### config.mk
export PLATFORM = ihp-sg13g2
export DESIGN_NAME = ex_bj_redirect_unit
export DESIGN_NICKNAME = d
export VERILOG_FILES = /design/src/rtl/ex_bj_redirect_unit_pkg.sv /design/src/rtl/ex_bj_resolve.sv /design/src/rtl/ex_bj_redirect_unit.sv
export SDC_FILE = /design/constraint.sdc
export NUM_CORES = 1
export LEC_CHECK = 0
export ABC_CLOCK_PERIOD_IN_PS = 4800
export BUFFER_PORTS_ARGS = -buffer_cell sg13g2_buf_2
export CORE_UTILIZATION = 35
export CTS_CLUSTER_DIAMETER = 60
export CTS_CLUSTER_SIZE = 6
export DETAILED_ROUTE_END_ITERATION = 10
export PLACE_DENSITY_LB_ADDON = 0.15
export SLEW_MARGIN = 20
export SYNTH_ARGS = -nofsm -noshare
export SYNTH_HDL_FRONTEND = slang
export SYNTH_SLANG_ARGS = --single-unit
### constraint.sdc
create_clock -name clk -period 4.8 [get_ports clk]
set_clock_uncertainty 0.1 [all_clocks]
set_input_delay 0.72 -clock clk [delete_from_list [all_inputs] [get_ports clk]]
set_output_delay 0.72 -clock clk [all_outputs]
set_load 0.03 [all_outputs]
### src/rtl/ex_bj_redirect_unit_pkg.sv
// Shared types and op encoding for the branch/jump execute unit.
package ZionDataType;

    localparam int BJ_OP_W = 6;

    // one-hot op bit positions
    localparam int BJ_LT   = 0;
    localparam int BJ_GE   = 1;
    localparam int BJ_EQ   = 2;
    localparam int BJ_NE   = 3;
    localparam int BJ_JALR = 4;
    localparam int BJ_JAL  = 5;

    typedef enum logic {
        IDLE = 1'b0,
        PEND = 1'b1
    } BjState_e;

endpackage

### src/rtl/ex_bj_resolve.sv
// Combinational resolve: compare, target, link and target alignment check.
module ex_bj_resolve
    import ZionDataType::*;
#(
    parameter int XLEN   = 32,
    parameter int IALIGN = 4,
    parameter int OP_W   = BJ_OP_W
) (
    input  logic [OP_W-1:0] op,
    input  logic [XLEN-1:0] s1,
    input  logic [XLEN-1:0] s2,
    input  logic            s1_sign,
    input  logic            s2_sign,
    input  logic [XLEN-1:0] pc,
    input  logic [XLEN-1:0] imm,
    input  logic            compressed,
    output logic            taken,
    output logic            is_jump,
    output logic [XLEN-1:0] target,
    output logic [XLEN-1:0] link,
    output logic            misaligned
);

    localparam bit COMPRESSED_OK = (IALIGN == 2);

    logic            lt;
    logic            eq;
    logic [XLEN-1:0] jalr_sum;

    // the sign bits extend each operand so one compare covers signed and unsigned
    assign lt = $signed({s1_sign, s1}) < $signed({s2_sign, s2});
    assign eq = (s1 == s2);

    assign is_jump = op[BJ_JAL] | op[BJ_JALR];
    assign taken   = (op[BJ_LT] & lt) | (op[BJ_GE] & ~lt) |
                     (op[BJ_EQ] & eq) | (op[BJ_NE] & ~eq) | is_jump;

    assign jalr_sum = s1 + imm;
    assign target   = op[BJ_JALR] ? {jalr_sum[XLEN-1:1], 1'b0} : (pc + imm);
    assign link     = pc + ((COMPRESSED_OK && compressed) ? XLEN'(2) : XLEN'(4));

    generate
        if (IALIGN == 2) begin : g_align2
            assign misaligned = target[0];
        end else begin : g_align4
            assign misaligned = |target[1:0];
        end
    endgenerate

endmodule

### src/rtl/ex_bj_redirect_unit.sv
// Branch/jump execute unit with a held, handshaked fetch redirect and epoch-based squash.
// Optional ZION_BJ_PREDICT_EN: redirect only on mispredict and pulse oBtbUpd per resolved op.
//
// state | meaning
// IDLE  | no redirect outstanding, ready for an op
// PEND  | redirect held on oRedirPc until fetch takes it
module ex_bj_redirect_unit
    import ZionDataType::*;
#(
    parameter int XLEN   = 32,
    parameter int IALIGN = 4,
    parameter int OP_W   = BJ_OP_W
) (
    input  logic            clk,
    input  logic            rst,
    input  logic            iValid,
    output logic            oReady,
    input  logic [OP_W-1:0] iOp,
    input  logic            iEpoch,
    input  logic [XLEN-1:0] iS1,
    input  logic [XLEN-1:0] iS2,
    input  logic            iS1Sign,
    input  logic            iS2Sign,
    input  logic [XLEN-1:0] iPc,
    input  logic [XLEN-1:0] iImm,
    input  logic            iCompressed,
    input  logic            iFlush,
`ifdef ZION_BJ_PREDICT_EN
    input  logic            iPredTaken,
    input  logic [XLEN-1:0] iPredPc,
    output logic            oBtbUpd,
`endif
    output logic            oRedirValid,
    input  logic            iRedirReady,
    output logic [XLEN-1:0] oRedirPc,
    output logic            oResValid,
    output logic [XLEN-1:0] oResData,
    output logic            oExcValid,
    output logic [XLEN-1:0] oExcTval,
    output logic            oEpoch
);

    typedef struct packed {
        logic [XLEN-1:0] Pc;
        logic            Valid;
    } Redirect_s;

    BjState_e        state, state_next;
    logic            epoch_q, epoch_next;
    logic [XLEN-1:0] redir_pc_q, redir_pc_next;
    logic            res_valid_q, res_valid_next;
    logic [XLEN-1:0] res_data_q, res_data_next;
    logic            exc_valid_q, exc_valid_next;
    logic [XLEN-1:0] exc_tval_q, exc_tval_next;

    logic            taken;
    logic            is_jump;
    logic [XLEN-1:0] target;
    logic [XLEN-1:0] link;
    logic            misaligned;
    logic            accept;
    logic            act;
    logic            take_exc;
    Redirect_s       redir_req;

    ex_bj_resolve #(
        .XLEN   (XLEN),
        .IALIGN (IALIGN),
        .OP_W   (OP_W)
    ) u_resolve (
        .op         (iOp),
        .s1         (iS1),
        .s2         (iS2),
        .s1_sign    (iS1Sign),
        .s2_sign    (iS2Sign),
        .pc         (iPc),
        .imm        (iImm),
        .compressed (iCompressed),
        .taken      (taken),
        .is_jump    (is_jump),
        .target     (target),
        .link       (link),
        .misaligned (misaligned)
    );

    assign oReady   = (state == IDLE) | iRedirReady;
    assign accept   = iValid & oReady & ~iFlush;
    // stale-epoch and all-zero ops are consumed without effect
    assign act      = accept & (iEpoch == epoch_q) & (|iOp);
    assign take_exc = act & taken & misaligned;

`ifdef ZION_BJ_PREDICT_EN
    logic mispredict;
    logic btb_upd_q;

    assign mispredict = (taken != iPredTaken) | (taken & (target != iPredPc));

    always_comb begin
        redir_req.Valid = act & ~take_exc & mispredict;
        redir_req.Pc    = taken ? target : link;
    end

    always_ff @(posedge clk or posedge rst) begin
        if (rst) btb_upd_q <= 1'b0;
        else     btb_upd_q <= act;
    end

    assign oBtbUpd = btb_upd_q;
`else
    always_comb begin
        redir_req.Valid = act & taken & ~misaligned;
        redir_req.Pc    = target;
    end
`endif

    always_ff @(posedge clk or posedge rst) begin
        if (rst) state <= IDLE;
        else     state <= state_next;
    end

    always_comb begin
        state_next     = state;
        epoch_next     = epoch_q;
        redir_pc_next  = redir_pc_q;
        res_valid_next = 1'b0;
        res_data_next  = res_data_q;
        exc_valid_next = 1'b0;
        exc_tval_next  = exc_tval_q;
        if (iFlush) begin
            state_next = IDLE;
            epoch_next = ~epoch_q;
        end else begin
            if ((state == PEND) && iRedirReady) begin
                state_next = IDLE;
            end
            // a new redirect may replace one draining this same cycle
            if (redir_req.Valid) begin
                state_next    = PEND;
                redir_pc_next = redir_req.Pc;
                epoch_next    = ~epoch_q;
            end
            if (act & is_jump & ~misaligned) begin
                res_valid_next = 1'b1;
                res_data_next  = link;
            end
            if (take_exc) begin
                exc_valid_next = 1'b1;
                exc_tval_next  = target;
            end
        end
    end

    always_ff @(posedge clk or posedge rst) begin
        if (rst) begin
            epoch_q     <= 1'b0;
            redir_pc_q  <= '0;
            res_valid_q <= 1'b0;
            res_data_q  <= '0;
            exc_valid_q <= 1'b0;
            exc_tval_q  <= '0;
        end else begin
            epoch_q     <= epoch_next;
            redir_pc_q  <= redir_pc_next;
            res_valid_q <= res_valid_next;
            res_data_q  <= res_data_next;
            exc_valid_q <= exc_valid_next;
            exc_tval_q  <= exc_tval_next;
        end
    end

    assign oRedirValid = (state == PEND);
    assign oRedirPc    = redir_pc_q;
    assign oResValid   = res_valid_q;
    assign oResData    = res_data_q;
    assign oExcValid   = exc_valid_q;
    assign oExcTval    = exc_tval_q;
    assign oEpoch      = epoch_q;

endmodule

### ihp-sg13g2_excerpts/config.mk
# Some lines of ihp-sg13g2/config.mk
# A value set with ?= is a default, which the design's own settings replace.
export DONT_USE_CELLS += \
sg13g2_lgcp_1 \
sg13g2_sighold \
sg13g2_slgcp_1 \
sg13g2_dfrbp_2
export MIN_ROUTING_LAYER    ?= Metal2
export MAX_ROUTING_LAYER    ?= Metal5
### ihp-sg13g2_excerpts/tech.lef
# Some lines of ihp-sg13g2/lef/sg13g2_tech.lef
LAYER Metal1
  TYPE ROUTING ;
  DIRECTION HORIZONTAL ;
  PITCH 0.42 ;
  WIDTH 0.16 ;
END Metal1
LAYER Metal2
  TYPE ROUTING ;
  DIRECTION VERTICAL ;
  PITCH 0.48 ;
  WIDTH 0.20 ;
END Metal2
LAYER Metal3
  TYPE ROUTING ;
  DIRECTION HORIZONTAL ;
  PITCH 0.42 ;
  WIDTH 0.20 ;
END Metal3
LAYER Metal4
  TYPE ROUTING ;
  DIRECTION VERTICAL ;
  PITCH 0.48 ;
  WIDTH 0.20 ;
END Metal4
LAYER Metal5
  TYPE ROUTING ;
  DIRECTION HORIZONTAL ;
  PITCH 0.42 ;
  WIDTH 0.20 ;
END Metal5
# Some lines of ihp-sg13g2/lef/sg13g2_stdcell.lef
SITE CoreSite
  CLASS CORE ;
  SIZE 0.48 BY 3.78 ;
END CoreSite
### ihp-sg13g2_excerpts/setRC.tcl
# Some lines of ihp-sg13g2/setRC.tcl
# kohm/um and pF/um, for estimates until the routed wires are extracted.
set_layer_rc -layer Metal2 -resistance 2.53519E-03 -capacitance 1.69121E-04
set_layer_rc -layer Metal3 -resistance 1.54329E-03 -capacitance 1.82832E-04
set_layer_rc -layer Metal4 -resistance 6.31424E-04 -capacitance 1.66454E-04
set_layer_rc -layer Metal5 -resistance 6.84051E-04 -capacitance 8.57431E-05
set_wire_rc -signal -resistance 2.07259E-03 -capacitance 1.73072E-04
set_wire_rc -clock -resistance 2.48603E-03 -capacitance 1.44812E-04
### ihp-sg13g2_excerpts/cells.lib
/* Parts of the Liberty data used for synthesis and timing (excerpt, values as in the source).
   Cells: for some kinds of gate, the type with the most total area after synthesis of run 1. Some
   cells of the worst setup path after synthesis of run 1 are included. Some of that path's arcs
   have their delay table, with only the index points near the path's slews and loads. Of an arc's
   conditions, only those that set its delay on the path are kept. Everything else is left out. */
/* ihp-sg13g2/lib/sg13g2_stdcell_typ_1p20V_25C.lib */
library (sg13g2_stdcell_typ_1p20V_25C) {
  delay_model : table_lookup;
  capacitive_load_unit (1,pf);
  leakage_power_unit : "1pW";
  time_unit : "1ns";
  voltage_unit : "1V";
  nom_temperature : 25;
  nom_voltage : 1.2;
  operating_conditions (sg13g2_stdcell_typ_1p20V_25C) {
    process : 1;
    temperature : 25;
    voltage : 1.2;
  }
  lu_table_template (TIMING_DELAY_7x7ds1) {
    variable_1 : input_net_transition;
    variable_2 : total_output_net_capacitance;
  }
  cell (sg13g2_a21oi_1) {
    area : 9.072;
    cell_leakage_power : 114.477;
    pin (Y) {
      direction : "output";
      function : "!((A1*A2)+B1)";
    }
    pin (A1) {
      direction : "input";
      capacitance : 0.00301392;
      rise_capacitance : 0.00298592;
      fall_capacitance : 0.00304192;
    }
    pin (A2) {
      direction : "input";
      capacitance : 0.00304949;
      rise_capacitance : 0.00309582;
      fall_capacitance : 0.00300316;
    }
    pin (B1) {
      direction : "input";
      capacitance : 0.00287829;
      rise_capacitance : 0.0029488;
      fall_capacitance : 0.00280779;
    }
  }
  cell (sg13g2_a21oi_2) {
    area : 14.5152;
    pin (Y) {
      direction : "output";
      function : "!((A1*A2)+B1)";
      timing () {
        related_pin : "A2";
        timing_sense : negative_unate;
        timing_type : combinational;
        cell_rise (TIMING_DELAY_7x7ds1) {
          index_1 ("0.0186, 0.0966");
          index_2 ("0.001, 0.0468");
          values ( \
            "0.0509954, 0.185723", \
            "0.0785486, 0.218856" \
          );
        }
      }
    }
    pin (A1) {
      direction : "input";
      capacitance : 0.00581304;
      rise_capacitance : 0.00575811;
      fall_capacitance : 0.00586796;
    }
    pin (A2) {
      direction : "input";
      capacitance : 0.00608028;
      rise_capacitance : 0.00617136;
      fall_capacitance : 0.0059892;
    }
    pin (B1) {
      direction : "input";
      capacitance : 0.00564011;
      rise_capacitance : 0.00578165;
      fall_capacitance : 0.00549856;
    }
  }
  cell (sg13g2_and4_1) {
    area : 14.5152;
    pin (X) {
      direction : "output";
      function : "(A*B*C*D)";
      timing () {
        related_pin : "D";
        timing_sense : positive_unate;
        timing_type : combinational;
        cell_rise (TIMING_DELAY_7x7ds1) {
          index_1 ("0.0186, 0.0966");
          index_2 ("0.001, 0.0234");
          values ( \
            "0.139669, 0.222515", \
            "0.167619, 0.250848" \
          );
        }
      }
    }
    pin (A) {
      direction : "input";
      capacitance : 0.00236977;
      rise_capacitance : 0.0023564;
      fall_capacitance : 0.00238314;
    }
    pin (B) {
      direction : "input";
      capacitance : 0.00249579;
      rise_capacitance : 0.00253026;
      fall_capacitance : 0.00246131;
    }
    pin (C) {
      direction : "input";
      capacitance : 0.00249119;
      rise_capacitance : 0.00253497;
      fall_capacitance : 0.00244741;
    }
    pin (D) {
      direction : "input";
      capacitance : 0.00249915;
      rise_capacitance : 0.00255237;
      fall_capacitance : 0.00244592;
    }
  }
  cell (sg13g2_buf_2) {
    area : 9.072;
    pin (X) {
      direction : "output";
      function : "A";
      timing () {
        related_pin : "A";
        timing_sense : positive_unate;
        timing_type : combinational;
        cell_rise (TIMING_DELAY_7x7ds1) {
          index_1 ("0.0186, 0.0966");
          index_2 ("0.001, 0.0468, 0.078");
          values ( \
            "0.0560683, 0.126202, 0.169967", \
            "0.0935084, 0.164723, 0.20844" \
          );
        }
      }
    }
    pin (A) {
      direction : "input";
      capacitance : 0.00261926;
      rise_capacitance : 0.002663;
      fall_capacitance : 0.00257552;
    }
  }
  cell (sg13g2_dfrbpq_1) {
    area : 48.9888;
    cell_leakage_power : 510.516;
    pin (Q) {
      direction : "output";
      function : "IQ";
    }
    pin (CLK) {
      direction : "input";
      capacitance : 0.00276968;
      rise_capacitance : 0.00296935;
      fall_capacitance : 0.00253673;
    }
    pin (D) {
      direction : "input";
      capacitance : 0.00141962;
      rise_capacitance : 0.00140953;
      fall_capacitance : 0.00142972;
    }
    pin (RESET_B) {
      direction : "input";
      capacitance : 0.00508666;
      rise_capacitance : 0.00509659;
      fall_capacitance : 0.00507838;
    }
    ff (IQ,IQN) {
      clear : "RESET_B'";
      clocked_on : "CLK";
      next_state : "D";
    }
  }
  cell (sg13g2_mux2_1) {
    area : 18.144;
    cell_leakage_power : 246.339;
    pin (X) {
      direction : "output";
      function : "(!S*A0)+(S*A1)";
    }
    pin (A0) {
      direction : "input";
      capacitance : 0.00278055;
      rise_capacitance : 0.00282301;
      fall_capacitance : 0.00273808;
    }
    pin (A1) {
      direction : "input";
      capacitance : 0.00288461;
      rise_capacitance : 0.0029269;
      fall_capacitance : 0.00284232;
    }
    pin (S) {
      direction : "input";
      capacitance : 0.00505031;
      rise_capacitance : 0.00509659;
      fall_capacitance : 0.00500403;
    }
  }
  cell (sg13g2_nand4_1) {
    area : 10.8864;
    pin (Y) {
      direction : "output";
      function : "!(A*B*C*D)";
      timing () {
        related_pin : "D";
        timing_sense : negative_unate;
        timing_type : combinational;
        cell_fall (TIMING_DELAY_7x7ds1) {
          index_1 ("0.0186, 0.0966");
          index_2 ("0.001, 0.0234");
          values ( \
            "0.0829563, 0.26089", \
            "0.108794, 0.289985" \
          );
        }
      }
    }
    pin (A) {
      direction : "input";
      capacitance : 0.00287103;
      rise_capacitance : 0.00290247;
      fall_capacitance : 0.00283958;
    }
    pin (B) {
      direction : "input";
      capacitance : 0.00301034;
      rise_capacitance : 0.00310698;
      fall_capacitance : 0.00291369;
    }
    pin (C) {
      direction : "input";
      capacitance : 0.00302907;
      rise_capacitance : 0.00313842;
      fall_capacitance : 0.00291972;
    }
    pin (D) {
      direction : "input";
      capacitance : 0.00299934;
      rise_capacitance : 0.00312127;
      fall_capacitance : 0.00287742;
    }
  }
  cell (sg13g2_nor2_1) {
    area : 7.2576;
    cell_leakage_power : 82.9235;
    pin (Y) {
      direction : "output";
      function : "!(A+B)";
    }
    pin (A) {
      direction : "input";
      capacitance : 0.00304068;
      rise_capacitance : 0.00301218;
      fall_capacitance : 0.00306918;
    }
    pin (B) {
      direction : "input";
      capacitance : 0.00291906;
      rise_capacitance : 0.00299277;
      fall_capacitance : 0.00284534;
    }
  }
  cell (sg13g2_xnor2_1) {
    area : 14.5152;
    cell_leakage_power : 194.767;
    pin (Y) {
      direction : "output";
      function : "!(A^B)";
    }
    pin (A) {
      direction : "input";
      capacitance : 0.00562179;
      rise_capacitance : 0.00565498;
      fall_capacitance : 0.0055886;
    }
    pin (B) {
      direction : "input";
      capacitance : 0.00508831;
      rise_capacitance : 0.00510961;
      fall_capacitance : 0.00506701;
    }
  }
  cell (sg13g2_xor2_1) {
    area : 14.5152;
    pin (X) {
      direction : "output";
      function : "(A^B)";
      timing () {
        related_pin : "B";
        timing_sense : positive_unate;
        timing_type : combinational;
        when : "!A";
        cell_fall (TIMING_DELAY_7x7ds1) {
          index_1 ("0.0186, 0.0966");
          index_2 ("0.001, 0.0234");
          values ( \
            "0.0809645, 0.141876", \
            "0.112178, 0.174534" \
          );
        }
      }
    }
    pin (A) {
      direction : "input";
      capacitance : 0.00574527;
      rise_capacitance : 0.00581365;
      fall_capacitance : 0.00567688;
    }
    pin (B) {
      direction : "input";
      capacitance : 0.00513561;
      rise_capacitance : 0.00521677;
      fall_capacitance : 0.00505445;
    }
  }
}
**After elaboration in Yosys (flattened, before gate mapping)**

Cells that the tools add are included.

- Register bits: 100
- Input port bits: 143
- Output and inout bits: 101

- Add/subtract/negate cells: 3
- Order comparisons: 1
- Equal/unequal tests: 2
- Muxes and demuxes: 10
- Bitwise gates (word level): 25
- Reduce and logical (&&, ||, !) cells: 8

Operators with widths:

| kind | count |
|---|---|
| adder 32 bit | 2 |
| < comparator 33 bit | 1 |
| adder 32 x 3 -> 32 bit, second input constant | 1 |
| == test 32 bit | 1 |
| 2-to-1 mux 32 bit | 1 |
| bitwise AND 1 bit | 13 |
| 2-to-1 mux 1 bit | 9 |
| NOT 1 bit | 6 |
| bitwise OR 1 bit | 6 |
| AND reduction 2 bit | 3 |
| OR reduction 6 bit | 1 |
| nonzero test 3 bit | 1 |
| nonzero test 2 bit | 1 |
| OR reduction 2 bit | 1 |
| == test 1 bit | 1 |
| logical AND 1 bit | 1 |

**Logic depth before layout (Yosys ltp)**

Gate-level depths: netlist of run 1.

- Word-level depth: 11
- Gate-level depth with buffers: 20

**Hierarchy**

From an unflattened synthesis of run 1, not the netlist that was laid out.

- Cell total of the unflattened synthesis: 1024
- Area total of the unflattened synthesis: 15363.6 µm²

By module, submodules not included:

| module | instances | cells an instance | area an instance (µm²) |
|---|---|---|---|
| ex_bj_resolve | 1 | 797 | 8124.2 |
| ex_bj_redirect_unit | 1 | 227 | 7239.5 |

**Worst setup path before layout of run 1**

Ideal clock, no wire load.

- Kind: input port to flip-flop
- Start point: input port iPc[2]
- End point: register res_data_q[31] (netlist: oResData[31])
- Data arrival time: 3.099 ns
- Data required time: 4.579 ns
- Path slack: 1.480 ns
- Stages on the path: 20
- Cells stage by stage: buf_8 > and4_2 > and3_1 > buf_4 > and4_1 > buf_2 > and4_2 > and3_1 > buf_8 > and4_1 > buf_8 > nand4_1 > nor2_2 > nand3_1 > nor2_2 > nand3_1 > nor2_2 > nand3_1 > xor2_1 > a21oi_2

- Word-level cells in the longest chain between the ends: 1

RTL lines:

| element | RTL line | RTL |
|---|---|---|
| start, declared | ex_bj_redirect_unit.sv:24 | `input logic [XLEN-1:0] iPc,` |
| adder 32 x 3 -> 32 bit | ex_bj_resolve.sv:40 | `assign link = pc + ((COMPRESSED_OK && compressed) ? XLEN'(2) : XLEN'(4));` |
| end signal, assigned | ex_bj_redirect_unit.sv:165 | `res_data_q <= res_data_next;` |
| end, declared | ex_bj_redirect_unit.sv:52 | `logic [XLEN-1:0] res_data_q, res_data_next;` |

No other way between the ends.
A chain may end at the register's enable or synchronous reset.

**Worst setup path after layout of run 1**

- Start point: input port iS1[27]
- End point: register exc_tval_q[22] (netlist: oExcTval[22])

- Word-level cells in the longest chain between the ends: 10
- Elaborated cells between the ends (all ways): 15
- Classes of those cells: order compare: 1; eq/ne: 1; bitwise: 12; reduce/logical: 1

RTL lines:

| element | RTL line | RTL |
|---|---|---|
| start, declared | ex_bj_redirect_unit.sv:20 | `input logic [XLEN-1:0] iS1,` |
| < comparator 33 bit | ex_bj_resolve.sv:31 | `assign lt = $signed({s1_sign, s1}) < $signed({s2_sign, s2});` |
| NOT 1 bit | ex_bj_resolve.sv:35 | `assign taken = (op[BJ_LT] & lt) \| (op[BJ_GE] & ~lt) \|` |
| bitwise AND 1 bit | ex_bj_resolve.sv:35 |  |
| bitwise OR 1 bit (2 in series) | ex_bj_resolve.sv:35 |  |
| bitwise OR 1 bit * (2 in series) | ex_bj_resolve.sv:36 | `(op[BJ_EQ] & eq) \| (op[BJ_NE] & ~eq) \| is_jump;` |
| bitwise AND 1 bit * (2 in series) | ex_bj_redirect_unit.sv:90 | `assign take_exc = act & taken & misaligned;` |
| AND reduction 2 bit (no line) * | n/a |  |
| end signal, assigned | ex_bj_redirect_unit.sv:167 | `exc_tval_q <= exc_tval_next;` |
| end, declared | ex_bj_redirect_unit.sv:54 | `logic [XLEN-1:0] exc_tval_q, exc_tval_next;` |

Every way passes the cells marked *; elsewhere a longest branch is shown, timed or not.

**Use of the excerpt's cells after synthesis of run 1**

Cells by type:

| cell type | count | area of all instances (µm²) |
|---|---|---|
| dfrbpq_1 | 100 | 4898.9 |
| xnor2_1 | 101 | 1466.0 |
| mux2_1 | 66 | 1197.5 |
| a21oi_1 | 99 | 898.1 |
| nor2_1 | 110 | 798.3 |
| xor2_1 | 47 | 682.2 |
| nand4_1 | 13 | 141.5 |
| buf_2 | 11 | 99.8 |
| and4_1 | 4 | 58.1 |
| a21oi_2 | 1 | 14.5 |
| types not in the excerpt (24) | 526 | 4807.7 |
| total | 1078 | 15062.7 |

**Slew, load and delay along the worst setup path after synthesis of run 1**

Ideal clock, no wire load.

- Kind: input port to flip-flop
- Input arrival: 0.7200 ns

Arc by arc:

| cell type | arc | edges | slew at the input (ns) | load capacitance (pF) | cell delay (ns) |
|---|---|---|---|---|---|
| buf_8 | A to X | rise to rise | 0.0000 | 0.0218 | 0.0550 |
| and4_2 | D to X | rise to rise | 0.0235 | 0.0108 | 0.1909 |
| and3_1 | C to X | rise to rise | 0.0571 | 0.0039 | 0.1270 |
| buf_4 | A to X | rise to rise | 0.0358 | 0.0139 | 0.0906 |
| and4_1 | D to X | rise to rise | 0.0320 | 0.0027 | 0.1506 |
| buf_2 | A to X | rise to rise | 0.0378 | 0.0139 | 0.0850 |
| and4_2 | D to X | rise to rise | 0.0406 | 0.0108 | 0.1972 |
| and3_1 | C to X | rise to rise | 0.0574 | 0.0087 | 0.1434 |
| buf_8 | A to X | rise to rise | 0.0541 | 0.0139 | 0.0782 |
| and4_1 | D to X | rise to rise | 0.0222 | 0.0087 | 0.1695 |
| buf_8 | A to X | rise to rise | 0.0608 | 0.0144 | 0.0816 |
| nand4_1 | D to Y | rise to fall | 0.0228 | 0.0105 | 0.1601 |
| nor2_2 | B to Y | fall to rise | 0.1521 | 0.0113 | 0.1026 |
| nand3_1 | C to Y | rise to fall | 0.0858 | 0.0105 | 0.1389 |
| nor2_2 | B to Y | fall to rise | 0.1126 | 0.0113 | 0.0930 |
| nand3_1 | C to Y | rise to fall | 0.0789 | 0.0105 | 0.1364 |
| nor2_2 | B to Y | fall to rise | 0.1131 | 0.0113 | 0.0932 |
| nand3_1 | C to Y | rise to fall | 0.0790 | 0.0050 | 0.1024 |
| xor2_1 | B to X | fall to fall | 0.0696 | 0.0060 | 0.1151 |
| a21oi_2 | A2 to Y | fall to rise | 0.0633 | 0.0014 | 0.0680 |

- Data arrival time: 3.0988 ns
- Data required time: 4.5786 ns
- Path slack: 1.4798 ns

==> results of run 1 <==
-- per-layer routing --
metal	up-vias	share of wire [%]	global-route usage [%]
Metal5	-	0	0
Metal3	49	50	15.94
Metal2	3503	48	19.52
Metal1	4156	-	-
Metal4	0	1.1	0.06695
-- worst paths after layout --
kind                                 to  slack [ns]  depth (start not counted)
max                        oExcTval[22]        1.18                         17
min                         oRedirPc[1]        0.17                          1
max reg2reg                oResData[16]        2.74                          8
min reg2reg                 oRedirPc[1]        0.17                          1
max in group asynchronous  oResData[14]        3.06                          5
min in group asynchronous  oExcTval[15]        0.69                          2
-- cells by family (layout without fill, tap and decap cells) --
family / count (synthesis) / after routing / synth area share (%)
buffers and inverters: 155 / 388 / 8.107
xor gates and xnor gates: 148 / 148 / 14.26
DFF: 100 / 100 / 32.52
and+or+nand+nor: 380 / 380 / 22.06
muxes: 66 / 66 / 7.950
AOI/OAI and AO/OA: 229 / 229 / 15.10
-- power breakdown --
group	internal (W)	switching, W
Sequential	0.00166	0.000131
Combinational	0.000526	0.000789
Clock	0.000507	0.000291
Total	0.00269	0.00121
-- cell usage after synthesis (2+ instances only) --
cell type	number	area [um^2]
nor2_1	110	798.3
xnor2_1	101	1466
dfrbpq_1	100	4899
a21oi_1	99	898.1
o21ai_1	78	707.6
buf_1	71	515.3
nand2_1	71	515.3
mux2_1	66	1198
inv_1	56	304.8
xor2_1	47	682.2
nand3_1	33	299.4
nor3_1	28	254.0
nor2b_1	23	208.7
or2_1	23	208.7
a21o_1	21	266.7
a221oi_1	17	246.8
nand2b_1	17	154.2
and2_1	15	136.1
nor4_1	14	152.4
a22oi_1	13	141.0
nand4_1	13	141.5
buf_2	11	99.79
buf_4	11	159.7
and3_1	10	127.0
or3_1	8	101.6
buf_8	6	141.5
and4_1	4	58.06
nor2_2	3	32.66
and4_2	2	32.66
nor4_2	2	43.55
or4_1	2	29.03
-- worst register-to-register path: cells and delay by family (launching register included) --
kind                   cells  stage delay (ns)
AND/OR/NAND/NOR            4             0.86
AO/OA/AOI/OAI              1             0.06
flip-flops                 1             0.17
buffers and inverters      3             0.72
-- cell usage in the layout (no fill, tap or decap), drive strengths merged, types with 29 or more instances in the layout --
cell	count
nand2	71
xnor2	101
inv	68
a21oi	100
dfrbpq	100
mux2	66
xor2	47
nor2	113
buf	320
nor3	29
o21ai	78
nand3	33
-- through the flow --
step	cell area (um^2)	hold WS, ns
floorplan	15060	0.2522
global route	17600	0.1863
CTS	17600	0.1753
global placement	16790	0.1631
finish	17600	0.1719
detailed placement	16790	0.1661
-- flip-flops by register name, summed over array words and instances, names as in the netlist --
name / flops
oExcValid: 1
oRedirPc: 32
oResData: 32
oRedirValid: 1
oExcTval: 32
oEpoch: 1
oResValid: 1
-- final cells by class --
cell class                      instances  area [um^2]  area share, %
Timing Repair Buffer                  303         2638          14.99
Clock buffer                           17        749.3          4.258
Sequential cell                       100         4899          27.84
Inverter                               56        304.8          1.732
Multi-Input combinational cell        823         8943          50.81
Clock inverter                         12        65.32         0.3711
==> out/qor.yml, run 1 <==
hold_path:
  hold_class: "flip-flop to flip-flop"
  hp-start: "oRedirPc[1]"
sta:
  fin_tns_setup_ns: 0
  drv_fanout: 1
  drv_slew: 0
  rsz0062_at_grt: "no"
  hold_viol: 0
  fin_crit_sh_pct: 75.47
  setup_slack_ns: 1.177
  finalSetupViolCount: 0
  tightest_slew_ns: 0.6969
  slew_headroom_pct: 72.21
  min_period_ns: 3.623
  max_freq_mhz: 276.0
die:
  die_h_um: 242.5
  num_tap_cells: 0
  die_area_mm2: 0.05878
  io_pins: 244
  initial_core_util_pct: 35.67
  die_w_um: 242.5
  rows: 54
  core_mm2: 0.04223
logic_synthesis:
  ys_seq_elements: 100
  avgSynthCellArea_um2: 13.97
  ys_warn_count: 1
  syn_area_mm2: 0.01506
  synthCells: 1078
  ys.flop_type: "dfrbpq_1"
  syn-num-nets: 1221
  ys_types: 34
  ys_seq_area_share_pct: 32.52
global_route:
  grt_max_degree: 17
  grt_pass1_wl_um: 58550
  antenna_found_initial: 0
  grt_usage_pct: 8.817
  grt-ovfl-total: 0
  grt_pass1_vias: 8317
routing:
  route.vias.total: 7708
  avgViaCountPerCell: 5.879
  drtIter0Drc: 387
  drc: 0
  dr_wl_metal3_um: 19790
  wl_metal4_um: 412
  routed_wl_um: 39210
  antenna_left: 0
  drt-pass1-iter-count: 4
  wl_metal2_um: 19010
  post_drt_wl_per_cell_um: 29.91
finish:
  post-route-util_pct: 41.68
  drive_above_1_share_pct: 20.44
  area_growth_syn_to_layout_pct: 16.84
  diodes: 0
  nFillCells: 2723
  final_cell_count_no_fill: 1311
  fin_nets: 1444
clocking:
  clockRootBuffer: "buf_8"
  numCtsBuffers: 17
  cts_setup_buffers: 0
  htree_levels: 4
  cts_max_path_buffers: 2
  cts_tree: "done"
  cts_sinks: 100
  clk_latency_ns: 0.31
  cts_resized: 0
  cts_hold_buf: 0
  clkTransAtPathRegs_ns: 0.03
pwr:
  p_total_w: 0.003903
  powerDensity_mw_per_mm2: 221.8
  leakagePower_nw: 1621
  ir_worst_vdd_mv: 3.650
run_status:
  violations: "max-fanout violations"
  outcome: "complete, but fails checks"
setup_path:
  cp_data_arrival_time_ns: 3.71
  reg2reg_from: "oRedirValid"
  cp_data_required_time_ns: 4.89
  endpoint_kind: "flip-flop"
  path_class: "input pin to flip-flop"
  path_buf_inv: 4
  cpPeakStageDelay_ns: 0.37
  cp_top_family: "simple AND/OR/NAND/NOR gates"
  cp_cell_sequence: "buf_2, inv_1, a22oi_1, nand4_1, or3_1, or3_1, or2_1, nor4_1, mux2_1, nor2b_1, nand2b_1, and3_1, o21ai_1, nand2b_1, inv_1, buf_1, mux2_1"
  cpMaxStageDelayCell: "inv_1"
  crit_fanout: 8
  crit_start: "iS1[27]"
  start_kind: "input pin"
placement:
  post-place-cells: 1282
  hpwl_um: 33000
  gp_congestion: 0.5257
  dp_slack_ns: 0.7811
  io_buffers: 242
run:
  drv_cap: 0
No activity file was read; power rests on OpenSTA's default activity.
==> run 2, diff against run 1 <==
ABC_CLOCK_PERIOD_IN_PS = 3550   (was 4800)
clock period = 3.55 ns   (was 4.8 ns; I/O delays follow)
==> out/qor.yml, run 2 (same netlist as run 1, synthesis figures left out) <==
sta:
  finalSetupViolCount: 0
  slew_headroom_pct: 87.66
  tightest_slew_ns: 0.3094
  drv_fanout: 1
  max_freq_mhz: 324.9
  fin_crit_sh_pct: 86.70
  setup_slack_ns: 0.4722
  rsz0062_at_grt: "no"
  fin_tns_setup_ns: 0
  min_period_ns: 3.078
  hold_viol: 0
  drv_slew: 0
global_route:
  grt_pass1_wl_um: 59340
  grt_pass1_vias: 8206
  grt-ovfl-total: 0
  grt_max_degree: 17
  grt_usage_pct: 8.982
  antenna_found_initial: 0
clocking:
  clkTransAtPathRegs_ns: 0.03
  cts_resized: 0
  cts_sinks: 100
  clockRootBuffer: "buf_8"
  cts_max_path_buffers: 2
  cts_hold_buf: 0
  numCtsBuffers: 17
  cts_tree: "done"
  htree_levels: 4
  cts_setup_buffers: 0
  clk_latency_ns: 0.30
run:
  drv_cap: 0
setup_path:
  cpMaxStageDelayCell: "and4_1"
  path_class: "input pin to flip-flop"
  start_kind: "input pin"
  r2r_setup_slack_ns: 1.88
  crit_fanout: 7
  reg2reg_from: "oRedirValid"
  cp_data_arrival_time_ns: 3.16
  cp_cell_sequence: "buf_2, and4_2, and3_1, and4_1, and4_2, and3_1, and4_1, nand4_1, nor2_2, nand3_1, nor2_2, nand3_1, nor2_2, nand3_1, xor2_1, a21oi_2"
  endpoint_kind: "flip-flop"
  cpPeakStageDelay_ns: 0.24
  cp_data_required_time_ns: 3.63
  rr_endpoint: "oResData[27]"
  reg2reg_depth: 9
pwr:
  leakagePower_nw: 1613
  powerDensity_mw_per_mm2: 298.9
  ir_worst_vdd_mv: 6.232
hold_path:
  hold_class: "flip-flop to flip-flop"
  whs_endpoint: "oRedirPc[1]"
  hp-start: "oRedirPc[1]"
  hold_path_depth: 1
finish:
  diodes: 0
  post-route-util_pct: 42.04
  seqCellArea_mm2: 0.004899
  fin_nets: 1458
  layout_common_cells: "buf_2, nor2_1, xnor2_1"
  multi_input_area_mm2: 0.008943
  nFillCells: 2719
  final_common_cell: "buf_2"
  area_growth_syn_to_layout_pct: 17.85
  drive_above_1_share_pct: 20.91
die:
  rows: 54
  die_area_mm2: 0.05878
  die_h_um: 242.5
  core_mm2: 0.04223
  initial_core_util_pct: 35.67
  io_pins: 244
  die_w_um: 242.5
  num_tap_cells: 0
placement:
  gp_congestion: 0.5257
  hpwl_um: 33730
  io_buffers: 242
  dp_slack_ns: 0.1396
run_status:
  outcome: "complete, but fails checks"
  violations: "max-fanout violations"
routing:
  drtIter0Drc: 387
  route.vias.total: 7859
  routed_wl_um: 40180
  post_drt_wl_per_cell_um: 30.32
  avgViaCountPerCell: 5.931
  drt-pass1-iter-count: 4
  antenna_left: 0
  drc: 0
[run 2: cell count changes in the layout (fill, tap and decap cells not counted)]
cell / previous run / this run
buf_2: 242 / 248
buf_1: 61 / 66
buf_4: 0 / 1
buf_8: 1 / 3
[run 2: where the power goes]
| group | switching [W] | total (W) | internal (W) |
|---|---|---|---|
| Sequential | 0.000184 | 0.00243 | 0.00224 |
| Clock | 0.000398 | 0.00108 | 0.000685 |
| Combinational | 0.00108 | 0.00180 | 0.000719 |
[run 2: how the worst max path moves through the flow]
stage | startpoint | to | slack, ns | cells past startpoint
final | iPc[3] | oResData[31] | 0.47 | 16
after global routing | iPc[3] | oResData[31] | 0.19 | 16
after CTS | iPc[3] | oResData[31] | 0.46 | 16
after detailed placement | iPc[3] | oResData[31] | 0.14 | 16
after global placement | iPc[3] | oResData[31] | 0.17 | 16
after floorplan | iPc[2] | oResData[31] | 0.42 | 20
[run 2: metal layers]
metal,track usage [%],routed length (um),up-vias,part of all wire (%)
Metal1,-,-,4184,-
Metal2,19.90,19310,3576,48
Metal3,16.21,20030,99,50
Metal4,0.09671,840,0,2.1
Metal5,0,0,-,0
[run 2: per-stage QoR]
step / total power (W) / cell area (um^2) / std cells / hold WS [ns]
after global placement: 0.004253 / 16940 / 1296 / 0.1639
after global routing: 0.005574 / 17750 / 1325 / 0.1877
after floorplan: 0.003560 / 15060 / 1078 / 0.2522
final: 0.005307 / 17750 / 1325 / 0.1733
after detailed placement: 0.004270 / 16940 / 1296 / 0.1636
after CTS: 0.005375 / 17750 / 1325 / 0.1741
[run 2: critical path, delay by kind of cell]
kind,cells,cell delay [ns]
compound gates,1,0.07
xor+xnor,1,0.12
buf+inv,1,0.11
simple gates,13,2.31
[run 2: cell type report]
cell class | instances | area share (%)
Multi-Input combinational cell | 823 | 50.38
Sequential cell | 100 | 27.60
Inverter | 56 | 1.717
Timing Repair Buffer | 317 | 15.72
Clock buffer | 17 | 4.221
Clock inverter | 12 | 0.3679
